$ cat config.mk
export PLATFORM = ihp-sg13g2
export DESIGN_NAME = operand_debouncer
export DESIGN_NICKNAME = d
export VERILOG_FILES = /design/src/rtl/operand_debouncer.sv
export SDC_FILE = /design/constraint.sdc
export NUM_CORES = 1
export LEC_CHECK = 0
export BUFFER_PORTS_ARGS = -buffer_cell sg13g2_buf_4
export CORE_MARGIN = 22
export CORE_UTILIZATION = 62
export CTS_BUF_LIST = sg13g2_buf_2
export DETAILED_ROUTE_END_ITERATION = 10
export GPL_TIMING_DRIVEN = 0
export PLACE_DENSITY = 0.88
export SLEW_MARGIN = 20
export SYNTH_ARGS = -nofsm -noshare
export SYNTH_HDL_FRONTEND = slang
export SYNTH_SLANG_ARGS = --single-unit
export TNS_END_PERCENT = 30
$ cat constraint.sdc
create_clock -name clock -period 2 [get_ports clock]
set_clock_uncertainty 0.15 [all_clocks]
set_input_delay 0.4 -clock clock [delete_from_list [all_inputs] [get_ports clock]]
set_output_delay 0.4 -clock clock [all_outputs]
set_load 0.05 [all_outputs]
$ cat src/rtl/operand_debouncer.sv
// Switch conditioner: 2-flop synchroniser plus whole-vector debounce of the eight
// slide switches, committing operands A/B with a one-cycle update pulse.
module operand_debouncer #(
  parameter int STABLE_TICKS = 4,
  parameter int CNT_W        = 8
) (
  input  logic       clock,
  input  logic       reset,
  input  logic       sample_tick,
  input  logic [7:0] sw_raw,
  output logic [3:0] A,
  output logic [3:0] B,
  output logic       valid,
  output logic       update
);

  localparam logic [CNT_W-1:0] LAST = CNT_W'(STABLE_TICKS - 1);

  logic [1:0][7:0]  sync_pipe;
  logic [7:0]       sync;
  logic [7:0]       cand;
  logic [7:0]       stable;
  logic [CNT_W-1:0] cnt;

  assign sync = sync_pipe[1];

  // Synchroniser runs every clock so the tick rate never stretches metastability settling.
  always_ff @(posedge clock or negedge reset) begin
    if (!reset) sync_pipe <= '0;
    else        sync_pipe <= {sync_pipe[0], sw_raw};
  end

  always_ff @(posedge clock or negedge reset) begin
    if (!reset) begin
      cand   <= '0;
      cnt    <= '0;
      stable <= '0;
      valid  <= 1'b0;
      update <= 1'b0;
    end else begin
      update <= 1'b0;
      if (sample_tick) begin
        if (sync != cand) begin
          cand <= sync;
          cnt  <= '0;
        end else if (cnt == LAST) begin
          // Counter saturates here; steady input keeps re-committing the same value.
          stable <= cand;
          valid  <= 1'b1;
          update <= (cand != stable) || !valid;
        end else begin
          cnt <= cnt + 1'b1;
        end
      end
    end
  end

  assign A = stable[3:0];
  assign B = stable[7:4];

endmodule

$ cat ihp-sg13g2_excerpts/config.mk
# Some lines of ihp-sg13g2/config.mk
# A value set with ?= is a default, which the design's own settings replace.
export DONT_USE_CELLS += \
sg13g2_lgcp_1 \
sg13g2_sighold \
sg13g2_slgcp_1 \
sg13g2_dfrbp_2
export IO_PLACER_V ?= Metal2
export IO_PLACER_H ?= Metal3
export CORE_MARGIN ?= 17.5
export PLACE_DENSITY ?= 0.65
export MIN_ROUTING_LAYER    ?= Metal2
export MAX_ROUTING_LAYER    ?= Metal5
$ cat ihp-sg13g2_excerpts/tech.lef
# Some lines of ihp-sg13g2/lef/sg13g2_tech.lef
LAYER Metal2
  TYPE ROUTING ;
  DIRECTION VERTICAL ;
  PITCH 0.48 ;
  WIDTH 0.20 ;
END Metal2
LAYER Metal3
  TYPE ROUTING ;
  DIRECTION HORIZONTAL ;
  PITCH 0.42 ;
  WIDTH 0.20 ;
END Metal3
LAYER Metal4
  TYPE ROUTING ;
  DIRECTION VERTICAL ;
  PITCH 0.48 ;
  WIDTH 0.20 ;
END Metal4
LAYER Metal5
  TYPE ROUTING ;
  DIRECTION HORIZONTAL ;
  PITCH 0.42 ;
  WIDTH 0.20 ;
END Metal5
# Some lines of ihp-sg13g2/lef/sg13g2_stdcell.lef
SITE CoreSite
  CLASS CORE ;
  SIZE 0.48 BY 3.78 ;
END CoreSite
$ cat ihp-sg13g2_excerpts/setRC.tcl
# Some lines of ihp-sg13g2/setRC.tcl
# Resistance in kohm and capacitance in pF, per um of wire. Final timing uses extracted values instead.
set_layer_rc -layer Metal2 -resistance 2.53519E-03 -capacitance 1.69121E-04
set_layer_rc -layer Metal3 -resistance 1.54329E-03 -capacitance 1.82832E-04
set_layer_rc -layer Metal4 -resistance 6.31424E-04 -capacitance 1.66454E-04
set_layer_rc -layer Metal5 -resistance 6.84051E-04 -capacitance 8.57431E-05
set_wire_rc -signal -resistance 2.07259E-03 -capacitance 1.73072E-04
set_wire_rc -clock -resistance 2.48603E-03 -capacitance 1.44812E-04
$ cat ihp-sg13g2_excerpts/cells.lib
/* An excerpt, not the whole library; the values are those that the flow read. It holds, for a
   selection of cell families, the type with the most total area after synthesis of the first run.
   Some cells of the worst setup path after layout of the first run are included. Delay tables are
   given for some arcs of that path, cut to the rows and columns near its slews and loads. Where
   several tables fit an arc's edges, the slowest sets its delay; tables that set no delay on this
   path are left out. Further tables are examples, with their first few index points only.
   Everything else is left out. */
/* ihp-sg13g2/lib/sg13g2_stdcell_typ_1p20V_25C.lib */
library (sg13g2_stdcell_typ_1p20V_25C) {
  delay_model : table_lookup;
  capacitive_load_unit (1,pf);
  leakage_power_unit : "1pW";
  time_unit : "1ns";
  voltage_unit : "1V";
  nom_temperature : 25;
  nom_voltage : 1.2;
  operating_conditions (sg13g2_stdcell_typ_1p20V_25C) {
    process : 1;
    temperature : 25;
    voltage : 1.2;
  }
  power_lut_template (POWER_7x7ds1) {
    variable_1 : input_transition_time;
    variable_2 : total_output_net_capacitance;
  }
  lu_table_template (TIMING_DELAY_7x7ds1) {
    variable_1 : input_net_transition;
    variable_2 : total_output_net_capacitance;
  }
  power_lut_template (passive_POWER_7x1ds1) {
    variable_1 : input_transition_time;
  }
  cell (sg13g2_a221oi_1) {
    area : 14.5152;
    pin (Y) {
      direction : "output";
      function : "!((A1*A2)+(B1*B2)+C1)";
      timing () {
        related_pin : "A2";
        timing_sense : negative_unate;
        timing_type : combinational;
        when : "(A1 * B1 * !B2 * !C1)";
        cell_rise (TIMING_DELAY_7x7ds1) {
          index_1 ("0.0966, 0.174");
          index_2 ("0.001, 0.0234");
          values ( \
            "0.148888, 0.349803", \
            "0.16945, 0.373222" \
          );
        }
      }
    }
    pin (A1) {
      direction : "input";
      capacitance : 0.00296655;
      rise_capacitance : 0.00294125;
      fall_capacitance : 0.00299185;
    }
    pin (A2) {
      direction : "input";
      capacitance : 0.00300247;
      rise_capacitance : 0.00305076;
      fall_capacitance : 0.00295419;
    }
    pin (B1) {
      direction : "input";
      capacitance : 0.00292453;
      rise_capacitance : 0.00291621;
      fall_capacitance : 0.00293285;
    }
    pin (B2) {
      direction : "input";
      capacitance : 0.00302059;
      rise_capacitance : 0.00308525;
      fall_capacitance : 0.00295594;
    }
    pin (C1) {
      direction : "input";
      capacitance : 0.0028559;
      rise_capacitance : 0.00293337;
      fall_capacitance : 0.00277843;
    }
  }
  cell (sg13g2_buf_1) {
    area : 7.2576;
    pin (X) {
      direction : "output";
      function : "A";
      timing () {
        related_pin : "A";
        timing_sense : positive_unate;
        timing_type : combinational;
        cell_rise (TIMING_DELAY_7x7ds1) {
          index_1 ("0.0186, 0.0966, 0.174");
          index_2 ("0.039, 0.0648, 0.108");
          values ( \
            "0.158891, 0.230819, 0.350969", \
            "0.192875, 0.26469, 0.385024", \
            "0.214343, 0.286279, 0.406452" \
          );
        }
      }
    }
    pin (A) {
      direction : "input";
      capacitance : 0.00226339;
      rise_capacitance : 0.00229273;
      fall_capacitance : 0.00223405;
    }
  }
  cell (sg13g2_dfrbpq_1) {
    area : 48.9888;
    cell_leakage_power : 510.516;
    pin (Q) {
      direction : "output";
      function : "IQ";
      timing () {
        related_pin : "CLK";
        timing_sense : non_unate;
        timing_type : rising_edge;
        cell_fall (TIMING_DELAY_7x7ds1) {
          index_1 ("0.0186, 0.0966, 0.174");
          index_2 ("0.001, 0.0234, 0.039");
          values ( \
            "0.154285, 0.209118, 0.243731", \
            "0.191894, 0.246853, 0.281603", \
            "0.217177, 0.272107, 0.306819" \
          );
        }
      }
    }
    pin (CLK) {
      direction : "input";
      capacitance : 0.00276968;
      rise_capacitance : 0.00296935;
      fall_capacitance : 0.00253673;
      internal_power () {
        rise_power (passive_POWER_7x1ds1) {
          index_1 ("0.0186, 0.0966, 0.174");
          values ( \
            "0.0110468, 0.0106605, 0.0106869" \
          );
        }
      }
    }
    pin (D) {
      direction : "input";
      capacitance : 0.00141962;
      rise_capacitance : 0.00140953;
      fall_capacitance : 0.00142972;
    }
    pin (RESET_B) {
      direction : "input";
      capacitance : 0.00508666;
      rise_capacitance : 0.00509659;
      fall_capacitance : 0.00507838;
    }
    ff (IQ,IQN) {
      clear : "RESET_B'";
      clocked_on : "CLK";
      next_state : "D";
    }
  }
  cell (sg13g2_mux2_1) {
    area : 18.144;
    cell_leakage_power : 246.339;
    pin (X) {
      direction : "output";
      function : "(!S*A0)+(S*A1)";
      internal_power () {
        related_pin : "S";
        rise_power (POWER_7x7ds1) {
          index_1 ("0.0186, 0.0966");
          index_2 ("0.001, 0.0234, 0.039");
          values ( \
            "0.00907677, 0.00945737, 0.00948487", \
            "0.00898543, 0.00934673, 0.00940513" \
          );
        }
      }
    }
    pin (A0) {
      direction : "input";
      capacitance : 0.00278055;
      rise_capacitance : 0.00282301;
      fall_capacitance : 0.00273808;
    }
    pin (A1) {
      direction : "input";
      capacitance : 0.00288461;
      rise_capacitance : 0.0029269;
      fall_capacitance : 0.00284232;
    }
    pin (S) {
      direction : "input";
      capacitance : 0.00505031;
      rise_capacitance : 0.00509659;
      fall_capacitance : 0.00500403;
    }
  }
  cell (sg13g2_nand4_1) {
    area : 10.8864;
    cell_leakage_power : 91.5718;
    pin (Y) {
      direction : "output";
      function : "!(A*B*C*D)";
    }
    pin (A) {
      direction : "input";
      capacitance : 0.00287103;
      rise_capacitance : 0.00290247;
      fall_capacitance : 0.00283958;
    }
    pin (B) {
      direction : "input";
      capacitance : 0.00301034;
      rise_capacitance : 0.00310698;
      fall_capacitance : 0.00291369;
    }
    pin (C) {
      direction : "input";
      capacitance : 0.00302907;
      rise_capacitance : 0.00313842;
      fall_capacitance : 0.00291972;
    }
    pin (D) {
      direction : "input";
      capacitance : 0.00299934;
      rise_capacitance : 0.00312127;
      fall_capacitance : 0.00287742;
    }
  }
  cell (sg13g2_nor4_2) {
    area : 21.7728;
    cell_leakage_power : 199.535;
    pin (Y) {
      direction : "output";
      function : "!(A+B+C+D)";
    }
    pin (A) {
      direction : "input";
      capacitance : 0.00575888;
      rise_capacitance : 0.00569235;
      fall_capacitance : 0.0058254;
    }
    pin (B) {
      direction : "input";
      capacitance : 0.00571716;
      rise_capacitance : 0.00569981;
      fall_capacitance : 0.0057345;
    }
    pin (C) {
      direction : "input";
      capacitance : 0.00567206;
      rise_capacitance : 0.00570015;
      fall_capacitance : 0.00564397;
    }
    pin (D) {
      direction : "input";
      capacitance : 0.00553397;
      rise_capacitance : 0.00571868;
      fall_capacitance : 0.00534926;
    }
  }
  cell (sg13g2_xor2_1) {
    area : 14.5152;
    cell_leakage_power : 184.817;
    pin (X) {
      direction : "output";
      function : "(A^B)";
      timing () {
        related_pin : "A";
        timing_sense : positive_unate;
        timing_type : combinational;
        when : "!B";
        cell_fall (TIMING_DELAY_7x7ds1) {
          index_1 ("0.0186, 0.0966");
          index_2 ("0.001, 0.0234, 0.039");
          values ( \
            "0.0876569, 0.14919, 0.184604", \
            "0.116582, 0.179129, 0.214719" \
          );
        }
      }
    }
    pin (A) {
      direction : "input";
      capacitance : 0.00574527;
      rise_capacitance : 0.00581365;
      fall_capacitance : 0.00567688;
    }
    pin (B) {
      direction : "input";
      capacitance : 0.00513561;
      rise_capacitance : 0.00521677;
      fall_capacitance : 0.00505445;
    }
  }
}
==> The excerpt's cells in the synthesized netlist of the first run <==
{ "synth_cell_usage": {"columns": ["lib_cell", "count", "area_um2"], "rows": [
  ["dfrbpq_1", 42, 2057.5],
  ["mux2_1", 16, 290.3],
  ["xor2_1", 11, 159.7],
  ["nand4_1", 7, 76.2],
  ["nor4_2", 3, 65.3],
  ["a221oi_1", 1, 14.5],
  ["buf_1", 2, 14.5],
  ["other types (17)", 54, 513.4],
  ["total", 136, 3191.5]
]} }

==> Slew, load and delay along the final worst setup path of the first run <==
With extracted wires. A load is pins plus wire; the timer also models wire resistance, so a delay can differ from the table's value at that load.
{ "layout_launch": {"kind": "flip-flop to flip-flop", "launch_clock_arrival_ns": 0.2368} }
{ "layout_path_arcs": {"columns": ["lib_cell", "pins", "edges", "input_wire_delay_ns", "input_transition_ns", "fanout", "load_pF", "cell_delay_ns", "out_arrival_ns"], "rows": [
  ["dfrbpq_1", "CLK -> Q", "rise -> fall", 0.0000, 0.0681, 4, 0.0253, 0.2370, 0.4739],
  ["xor2_1", "A -> X", "fall -> fall", 0.0003, 0.0832, 1, 0.0073, 0.1291, 0.6033],
  ["nor4_2", "A -> Y", "fall -> rise", 0.0001, 0.0684, 2, 0.0114, 0.1902, 0.7935],
  ["buf_2", "A -> X", "rise -> rise", 0.0002, 0.1548, 3, 0.0125, 0.1298, 0.9235],
  ["buf_1", "A -> X", "rise -> rise", 0.0001, 0.0412, 8, 0.0398, 0.1705, 1.0941],
  ["nand2_1", "B -> Y", "rise -> fall", 0.0007, 0.1671, 2, 0.0126, 0.1354, 1.2302],
  ["a221oi_1", "A2 -> Y", "fall -> rise", 0.0001, 0.1036, 1, 0.0082, 0.2157, 1.4460]
]} }
{ "layout_path_end": {"arrival_ns": 1.4462, "required_ns": 1.9227, "slack_ns": 0.4766} }

==> flow_summary.json, run 1 <==
{
  "min_path_cells": 0,
  "drt_wl_total_um": 4510,
  "post-synth-top-area-fraction_pct": 64.5,
  "number_of_pins_with_negative_max_slew_slack_in_the_final_report": 0,
  "power_report.internal_total_mw": 1.29,
  "yosys-top-cells-area": "sg13g2_dfrbpq_1 64%, sg13g2_mux2_1 9.1%, sg13g2_xor2_1 5.0%",
  "track_usage_pct": 4.99,
  "synth.net_count": 147,
  "overflow": 0,
  "run_status": "finished clean",
  "worst-slew-pin-transition_ns": 0.234,
  "ctsHoldBuffers": 0,
  "post_route_cells_drive_above_1_share_pct": 19.8,
  "cts_max_level": 3,
  "combinationalPowerShare_pct": 5.6,
  "most_used_cells_in_the_layout_excluding_fill_and_tap_cells": "42 x sg13g2_dfrbpq_1, 21 x sg13g2_buf_4, 16 x sg13g2_mux2_1",
  "detailroute.wirelength.metal4_um": 175,
  "grt_setup_unrepaired": "no",
  "fmax_ghz": 0.656,
  "min_path_type": "reg2reg",
  "floorplan.initialDensity_pct": 65.6,
  "pin_count": 21,
  "crit_required_ns": 1.92,
  "rr_worst_depth": 6,
  "via_count_of_the_first_global_routing_pass": 1200,
  "die_area_mm2": 0.0134,
  "setup.worst_path.end_class": "flop",
  "mostFrequentLayoutCell": "sg13g2_dfrbpq_1",
  "timing_worst_setup_path_type": "reg2reg",
  "fin_tns_setup_ns": 0,
  "postSynthAreaPerCell_um2": 23.5,
  "timing_hold_violations_final": 0,
  "row_count": 18,
  "irDropWorstVdd_mv": 2.73,
  "sw_share_pct": 15.4,
  "complex_gate_fraction_of_the_synthesized_area_pct": 3.86,
  "route.detailed.drc": 0,
  "antennaDiodeCount": 0,
  "slew-limit-headroom_pct": 90.7,
  "antenna_found_initial": 0,
  "yosys-mux-area-fraction_pct": 9.10,
  "net-switching-power_mw": 0.236,
  "regToRegEndpoint": "cnt[1]",
  "r2r_start": "cand[0]",
  "final_period_utilization_pct": 76.2,
  "dominant_combinational_cell_family_by_area_after_synthesis": "simple AND/OR/NAND/NOR gates",
  "seq_area_frac_synth_pct": 64.5,
  "crit_path_arrival_time_ns": 1.45,
  "max_fanout_violation_count": 0,
  "die_w_um": 116,
  "synthesized_netlist_cell_count": 136,
  "ys_seq_elements": 42,
  "synth_top_area_cell": "sg13g2_dfrbpq_1",
  "filler_cell_count": 189,
  "root_buffer": "sg13g2_buf_2",
  "clock_tree.buffer_depth": 2,
  "finalWeightedCongestion": 0.509,
  "total_power_mw": 1.53,
  "taps": 0,
  "path_max_fanout": 8,
  "tritoncts": "built",
  "worstSkewPairLatency_ns": 0.24,
  "grt_max_degree": 9,
  "tritoncts_num_sinks": 42,
  "buffers_inserted_during_post_cts_setup_optimization": 0,
  "port_buffers": 20,
  "drt_iter0_drc": 34,
  "nets": 189,
  "max-cap-violations": 0,
  "cts_inserted_buffers": 9,
  "synth_area_mm2": 0.00319,
  "area_growth_pct": 15.2,
  "power-per-cell-area_mw_per_mm2": 416,
  "avgRoutedWirePerCell_um": 24.8,
  "finalCriticalPeriod_ns": 1.52,
  "clock_power_share_pct": 17.6,
  "cts_resized": 0,
  "grt_pass1_wl_um": 7330,
  "worst_setup_hold_path_clk_slew_ns": 0.08,
  "number_of_nets_with_antenna_violations_after_detailed_routing": 0,
  "routedLengthmetal2_um": 2270,
  "synth_simple_gate_area_share_pct": 13.0,
  "yosysWarningCount": 1,
  "dr_total_vias": 1146,
  "worst_hold_path.endpoint": "sync[6]",
  "via_per_inst": 6.30,
  "metal3WireLength_um": 2070,
  "dpl.hpwl_um": 3390,
  "worst_hold_startpoint": "sync_pipe[6]",
  "timing.reg2reg.setup_slack_ns": 0.48,
  "final-setup-viol-count": 0,
  "power.leakage_nw": 101,
  "die_y_um": 116,
  "sequentialPowerShare_pct": 76.7,
  "xor_xnor_share_of_the_synthesized_area_pct": 7.28,
  "crit_path_start_kind": "flop",
  "synthDistinctLibCells": 24,
  "dr.pass1.iters": 4,
  "coreArea_mm2": 0.00487
}
## cells in the mapped netlist
library cell     number
sg13g2_or4_1          2
sg13g2_nor3_1         6
sg13g2_nor2_1         4
sg13g2_mux2_1        16
sg13g2_buf_2          2
sg13g2_o21ai_1        6
sg13g2_dfrbpq_1      42
sg13g2_xnor2_1        5
sg13g2_a21oi_2        1
sg13g2_nor4_1         2
sg13g2_nand4_1        7
sg13g2_nand2_1        4
sg13g2_or2_1          1
sg13g2_nand2b_1       3
sg13g2_a22oi_1        2
sg13g2_xor2_1        11
sg13g2_inv_1          5
sg13g2_a21oi_1        2
sg13g2_buf_4          1
sg13g2_and2_1         1
sg13g2_a221oi_1       1
sg13g2_nor4_2         3
sg13g2_buf_1          2
sg13g2_nand3_1        7
## final cells by class
class                           instances  area, um^2  area share (%)
Sequential cell                        42        2060            56.0
Buffer                                  5        47.2            1.28
Multi-Input combinational cell         84        1060            28.8
Timing Repair Buffer                   31         370            10.1
Clock inverter                          6        32.7           0.888
Inverter                                5        27.2           0.740
Clock buffer                            9        81.6            2.22
## flip-flops by register name (all words and copies together), names as in the netlist
name / flops
stable: 8
sync_pipe: 8
sync: 8
cnt: 8
update: 1
valid: 1
cand: 8
## power groups by stage
| stage | combinational, mW | clock [mW] | sequential [mW] |
|---|---|---|---|
| after global routing | 0.0938 | 0.310 | 1.18 |
| final | 0.0859 | 0.270 | 1.17 |
| after floorplan | 0.0493 | 0 | 1.19 |
| after CTS | 0.0860 | 0.281 | 1.17 |
| after detailed placement | 0.0852 | 0 | 1.19 |
| after global placement | 0.0770 | 0 | 1.19 |
## metrics by stage
step	hold WS, ns	cells	utilization, %	worst slack, ns	cell area (um^2)
6_report	0.0321	182	75.5	0.477	3680
5_1_grt	0.0433	182	75.5	0.348	3680
4_1_cts	0.0364	182	75.5	0.464	3680
3_5_place_dp	0.0342	167	73.2	0.524	3560
3_3_place_gp	0.0339	156	71.6	0.728	3480
2_1_floorplan	0.0336	136	-	0.814	3190
## kinds of logic after synthesis
group                     after synthesis
AOI/OAI and AO/OA                      12
xor gates and xnor gates               16
buffers and inverters                  10
DFF                                    42
muxes                                  16
and+or+nand+nor                        40
## critical path, cell delays in order (launching register included)
cell and delay, ns:
sg13g2_dfrbpq_1 0.24, sg13g2_xor2_1 0.13, sg13g2_nor4_2 0.19, sg13g2_buf_2 0.13, sg13g2_buf_1 0.17, sg13g2_nand2_1 0.14
sg13g2_a221oi_1 0.22
## per-layer routing
layer   vias to the layer above  GRT usage [%]  share of wire [%]
Metal1                      606              -                  -
Metal4                        0          0.280                3.9
Metal5                        -              0                  0
Metal2                      504           12.1                 50
Metal3                       36           8.07                 46
## worst max-delay path by stage
stage / start / to / slack [ns] / depth (start not counted)
2_1_floorplan: cnt[4] / stable[1] / 0.81 / 5
3_3_place_gp: cnt[4] / stable[7] / 0.73 / 5
3_5_place_dp: cnt[4] / stable[7] / 0.52 / 6
4_1_cts: cand[0] / cnt[1] / 0.46 / 6
5_1_grt: cand[2] / cnt[1] / 0.35 / 6
6_report: cand[0] / cnt[1] / 0.48 / 6
(Power assumes the default switching activity.)
==> inputs of run 2 (changes only) <==
--- a/config.mk
+++ b/config.mk
@@ -7,11 +7,11 @@
 export LEC_CHECK = 0
 export BUFFER_PORTS_ARGS = -buffer_cell sg13g2_buf_4
 export CORE_MARGIN = 22
-export CORE_UTILIZATION = 62
+export CORE_UTILIZATION = 58
 export CTS_BUF_LIST = sg13g2_buf_2
 export DETAILED_ROUTE_END_ITERATION = 10
 export GPL_TIMING_DRIVEN = 0
-export PLACE_DENSITY = 0.88
+export PLACE_DENSITY = 0.83
 export SLEW_MARGIN = 20
 export SYNTH_ARGS = -nofsm -noshare
 export SYNTH_HDL_FRONTEND = slang
==> constraint.sdc (replaced) <==
create_clock -name clock -period 1.6 [get_ports clock]
set_clock_uncertainty 0.15 [all_clocks]
set_input_delay 0.32 -clock clock [delete_from_list [all_inputs] [get_ports clock]]
set_output_delay 0.32 -clock clock [all_outputs]
set_load 0.05 [all_outputs]
==> run 2 against run 1 <==
Final area increased by 3.6%. Fmax increased by 2.0%. Critical path type unchanged. Sequential power increased by 26%. Critical endpoint is now stable[3].
==> flow_summary.json, run 2 (synthesis results as in run 1) <==
{
  "mostFrequentLayoutCell": "sg13g2_dfrbpq_1",
  "min_path_cells": 0,
  "drt_wl_total_um": 4670,
  "fmax_ghz": 0.669,
  "cpPeakStageDelay_ns": 0.25,
  "root_buffer": "sg13g2_buf_2",
  "final-setup-viol-count": 0,
  "tritoncts": "built",
  "max_fanout_violation_count": 0,
  "dpl_worst_slack_ns": 0.102,
  "overflow": 0,
  "port_buffers": 20,
  "filler_cell_count": 230,
  "run_status": "finished clean",
  "timing_hold_violations_final": 0,
  "crit_family": "simple AND/OR/NAND/NOR gates",
  "track_usage_pct": 5.08,
  "min_path_type": "reg2reg",
  "fin_tns_setup_ns": 0,
  "grt_setup_unrepaired": "no",
  "worstSkewPairLatency_ns": 0.26,
  "avgRoutedWirePerCell_um": 24.6,
  "crit_path_start_kind": "flop",
  "antenna_found_initial": 0,
  "nets": 197,
  "dr.pass1.iters": 4,
  "finalWeightedCongestion": 0.526,
  "timing_worst_setup_path_type": "reg2reg",
  "setup.worst_path.end_class": "flop",
  "tritoncts_num_sinks": 42,
  "setup_slack_ns": 0.106,
  "worst-slew-pin-transition_ns": 0.241,
  "number_of_nets_with_antenna_violations_after_detailed_routing": 0,
  "cts_max_level": 3,
  "row_count": 19,
  "slew-limit-headroom_pct": 90.4,
  "logic_depth_of_the_worst_path_buffers_included": 6,
  "coreArea_mm2": 0.00531,
  "dpl.hpwl_um": 3510,
  "cts_inserted_buffers": 9,
  "via_count_of_the_first_global_routing_pass": 1236,
  "worst_setup_hold_path_clk_slew_ns": 0.08,
  "via_per_inst": 6.04,
  "timing.critical_path.cells": "or4_1 > nor4_2 > nand4_1 > buf_4 > buf_1 > mux2_1",
  "floorplan.initialDensity_pct": 60.1,
  "die_y_um": 118,
  "power.leakage_nw": 118,
  "antennaDiodeCount": 0,
  "path_max_fanout": 8,
  "taps": 0,
  "route.detailed.drc": 0,
  "die_area_mm2": 0.0140,
  "crit_required_ns": 1.59,
  "post_route_cells_drive_above_1_share_pct": 18.9,
  "max_stage_delay_cell_worst_path": "sg13g2_or4_1",
  "timing.critical_path.buf_inv": 2,
  "clock_tree.buffer_depth": 2,
  "max-cap-violations": 0,
  "pin_count": 21,
  "most_used_cells_in_the_layout_excluding_fill_and_tap_cells": "42 x sg13g2_dfrbpq_1, 21 x sg13g2_buf_4, 16 x sg13g2_mux2_1",
  "area_growth_pct": 19.3,
  "rr_worst_depth": 6,
  "grt_pass1_wl_um": 7600,
  "power-per-cell-area_mw_per_mm2": 508,
  "crit_path_arrival_time_ns": 1.48,
  "final_period_utilization_pct": 93.4,
  "dr_total_vias": 1148,
  "multi_input_comb_area_mm2": 0.00106,
  "drt_iter0_drc": 59,
  "grt_max_degree": 9,
  "irDropWorstVdd_mv": 2.96,
  "die_w_um": 118,
  "ff_latch_area_mm2": 0.00206,
  "number_of_pins_with_negative_max_slew_slack_in_the_final_report": 0,
  "finalCriticalPeriod_ns": 1.49
}
-- run 2: path summary, 6_finish.rpt --
path | start | to | slack (ns)
max in group asynchronous | reset | cand[2] | 0.81
max reg2reg | cnt[4] | stable[3] | 0.11
min in group asynchronous | reset | valid | 0.30
min | sync_pipe[7] | sync[7] | 0.03
min reg2reg | sync_pipe[7] | sync[7] | 0.03
max | cnt[4] | stable[3] | 0.11
-- run 2: report_power, final --
part | internal [mW] | switching [mW] | total (mW)
clock | 0.122 | 0.223 | 0.346
combinational | 0.0653 | 0.0555 | 0.121
sequential | 1.44 | 0.0273 | 1.47
total | 1.63 | 0.306 | 1.93
-- run 2: layout make-up --
type                    count  share of cell area (%)
plain buffers               5                    1.24
clock buffers               9                    2.14
clock inverters             6                   0.858
inverters                   5                   0.715
multi-input cells          84                    27.8
flip-flops and latches     42                    54.1
repair buffers             39                    13.2
-- run 2: repair_timing --
| action | in CTS | in global routing |
|---|---|---|
| hold endpoints to repair | 8 | 0 |
| hold buffers | 8 | 0 |
| setup buffers | 0 | 0 |
| gates resized for setup | 0 | 0 |
-- run 2: stage by stage --
stage	total power, mW	instance area, um^2	util, %	hold slack (ns)	std cells
3_5_place_dp	1.60	3560	67.1	0.0342	167
3_3_place_gp	1.59	3480	65.6	0.0338	156
5_1_grt	2.00	3810	71.7	0.0407	190
4_1_cts	1.95	3810	71.7	0.0377	190
2_1_floorplan	1.55	3190	-	0.0336	136
6_report	1.93	3810	71.7	0.0322	190
-- run 2: per-layer routing --
metal	wire length (um)	global-route usage, %	vias up	share of wire [%]
Metal3	2070	7.87	28	44
Metal5	0	0	-	0
Metal4	102	0	0	2.2
Metal2	2510	13.1	502	54
Metal1	-	-	618	-
==> inputs of run 3 (changes only) <==
--- a/config.mk
+++ b/config.mk
@@ -5,13 +5,13 @@
 export SDC_FILE = /design/constraint.sdc
 export NUM_CORES = 1
 export LEC_CHECK = 0
-export BUFFER_PORTS_ARGS = -buffer_cell sg13g2_buf_4
 export CORE_MARGIN = 22
-export CORE_UTILIZATION = 58
+export CORE_UTILIZATION = 62
 export CTS_BUF_LIST = sg13g2_buf_2
 export DETAILED_ROUTE_END_ITERATION = 10
+export DONT_BUFFER_PORTS = 1
 export GPL_TIMING_DRIVEN = 0
-export PLACE_DENSITY = 0.83
+export PLACE_DENSITY = 0.91
 export SLEW_MARGIN = 20
 export SYNTH_ARGS = -nofsm -noshare
 export SYNTH_HDL_FRONTEND = slang
==> run 3 against run 2 <==
Fmax is 2.0% higher. Final area is 8.9% lower. Sequential power hardly changed. Sequential share of layout area is 5.3 points higher. Largest cell class unchanged.
==> flow_summary.json, run 3 (synthesis results as in run 1) <==
{
  "timing.critical_path.cells": "or4_1 > nor4_2 > nand4_1 > buf_4 > buf_2 > mux2_1",
  "fin_tns_setup_ns": 0,
  "area_growth_pct": 8.64,
  "gr-usage-metal3_pct": 6.92,
  "tritoncts_num_sinks": 42,
  "mostFrequentLayoutCell": "sg13g2_dfrbpq_1",
  "dr.pass1.iters": 4,
  "detailroute.wirelength.metal4_um": 161,
  "die_w_um": 116,
  "taps": 0,
  "ff_latch_area_mm2": 0.00206,
  "crit_path_arrival_time_ns": 1.43,
  "final_period_utilization_pct": 91.5,
  "number_of_pins_with_negative_max_slew_slack_in_the_final_report": 0,
  "via_per_inst": 6.52,
  "crit_path_start_kind": "flop",
  "final-setup-viol-count": 0,
  "timing_worst_setup_path_type": "reg2reg",
  "placed_cell_area_mm2": 0.00322,
  "fmax_ghz": 0.683,
  "pin_count": 21,
  "cts_max_level": 3,
  "crit_family": "simple AND/OR/NAND/NOR gates",
  "setup.worst_path.end_class": "flop",
  "crit_required_ns": 1.57,
  "route.detailed.drc": 0,
  "grt_max_degree": 43,
  "irDropWorstVdd_mv": 2.19,
  "dpl_worst_slack_ns": 0.0890,
  "floorplan.initialDensity_pct": 65.6,
  "total_power_mw": 1.89,
  "dpl.hpwl_um": 3000,
  "dr_total_vias": 1063,
  "tritoncts": "built",
  "clock_tree.buffer_depth": 2,
  "worstSkewPairLatency_ns": 0.24,
  "min_path_type": "in2async",
  "track_usage_pct": 4.81,
  "worst_setup_hold_path_clk_slew_ns": 0.07,
  "worst-slew-pin-transition_ns": 0.274,
  "most_used_cells_in_the_layout_excluding_fill_and_tap_cells": "42 x sg13g2_dfrbpq_1, 16 x sg13g2_mux2_1, 12 x sg13g2_buf_2",
  "drt_iter0_drc": 62,
  "post_route_cells_drive_above_1_share_pct": 10.4,
  "multi_input_comb_area_mm2": 0.00106,
  "max-cap-violations": 0,
  "power.leakage_nw": 112,
  "power-per-cell-area_mw_per_mm2": 546,
  "via_count_of_the_first_global_routing_pass": 1110,
  "cpPeakStageDelay_ns": 0.25,
  "max_fanout_violation_count": 0,
  "postLayoutCellArea_mm2": 0.00347,
  "globalRoutemetal4Util_pct": 0,
  "buffers_inserted_during_post_cts_setup_optimization": 0,
  "root_buffer": "sg13g2_buf_2",
  "filler_cell_count": 187,
  "grt_pass1_wl_um": 7070,
  "path_max_fanout": 8,
  "global_route.usage.metal2_pct": 13.1,
  "grt_setup_unrepaired": "no",
  "finalWeightedCongestion": 0.501,
  "nets": 170,
  "overflow": 0,
  "metal3WireLength_um": 1820,
  "number_of_nets_with_antenna_violations_after_detailed_routing": 0,
  "slew-limit-headroom_pct": 89.1,
  "die_y_um": 116,
  "busiest_layer": "Metal2",
  "run_status": "finished clean",
  "die_area_mm2": 0.0134,
  "timing.critical_path.buf_inv": 2,
  "antennaDiodeCount": 0,
  "timing_hold_violations_final": 0,
  "cts_inserted_buffers": 9,
  "antenna_found_initial": 0,
  "drt_wl_total_um": 4310,
  "setup_slack_ns": 0.135,
  "port_buffers": 0,
  "row_count": 18,
  "whs_ns": 0.0243,
  "routedLengthmetal2_um": 2330,
  "finalCriticalPeriod_ns": 1.46,
  "avgRoutedWirePerCell_um": 26.4,
  "coreArea_mm2": 0.00487,
  "max_stage_delay_cell_worst_path": "sg13g2_or4_1"
}
==> run 3: layout make-up <==
cell class	instances	share of cell area (%)
multi-input combinational	84	30.6
inverter	5	0.785
clock buffer	9	2.35
clock inverter	6	0.942
timing repair buffer	12	4.66
sequential	42	59.3
buffer	5	1.36
==> run 3: path summary, 6_finish.rpt <==
path / startpoint / end / slack (ns) / cells past startpoint
max: cnt[4] / stable[1] / 0.14 / 6
min in group clock: sync_pipe[7] / sync[7] / 0.04 / 0
min: reset / cnt[2] / 0.02 / 0
max reg2reg: cnt[4] / stable[1] / 0.14 / 6
max in group asynchronous: reset / cnt[5] / 1.24 / 0
min reg2reg: sync_pipe[7] / sync[7] / 0.04 / 0
==> run 3: repair_timing <==
item / 4_1_cts / 5_1_grt
resized for setup: 0 / 1
hold buffers: 8 / 0
setup endpoints to repair: 0 / 7
endpoints found under the hold margin: 8 / 0
==> run 3: metal layers <==
metal | share of wire (%) | vias to the layer above
Metal1 | - | 562
Metal2 | 54 | 464
Metal3 | 42 | 37
Metal4 | 3.7 | 0
Metal5 | 0 | -
==> run 3: power by group <==
group	switching, mW	internal [mW]
Clock	0.212	0.122
Sequential	0.0286	1.44
Combinational	0.0361	0.0504
==> run 3: stage by stage <==
step           instances  util (%)
2_1_floorplan        136         -
3_3_place_gp         136      65.6
3_5_place_dp         140      66.2
4_1_cts              163      71.2
5_1_grt              163      71.3
6_report             163      71.3
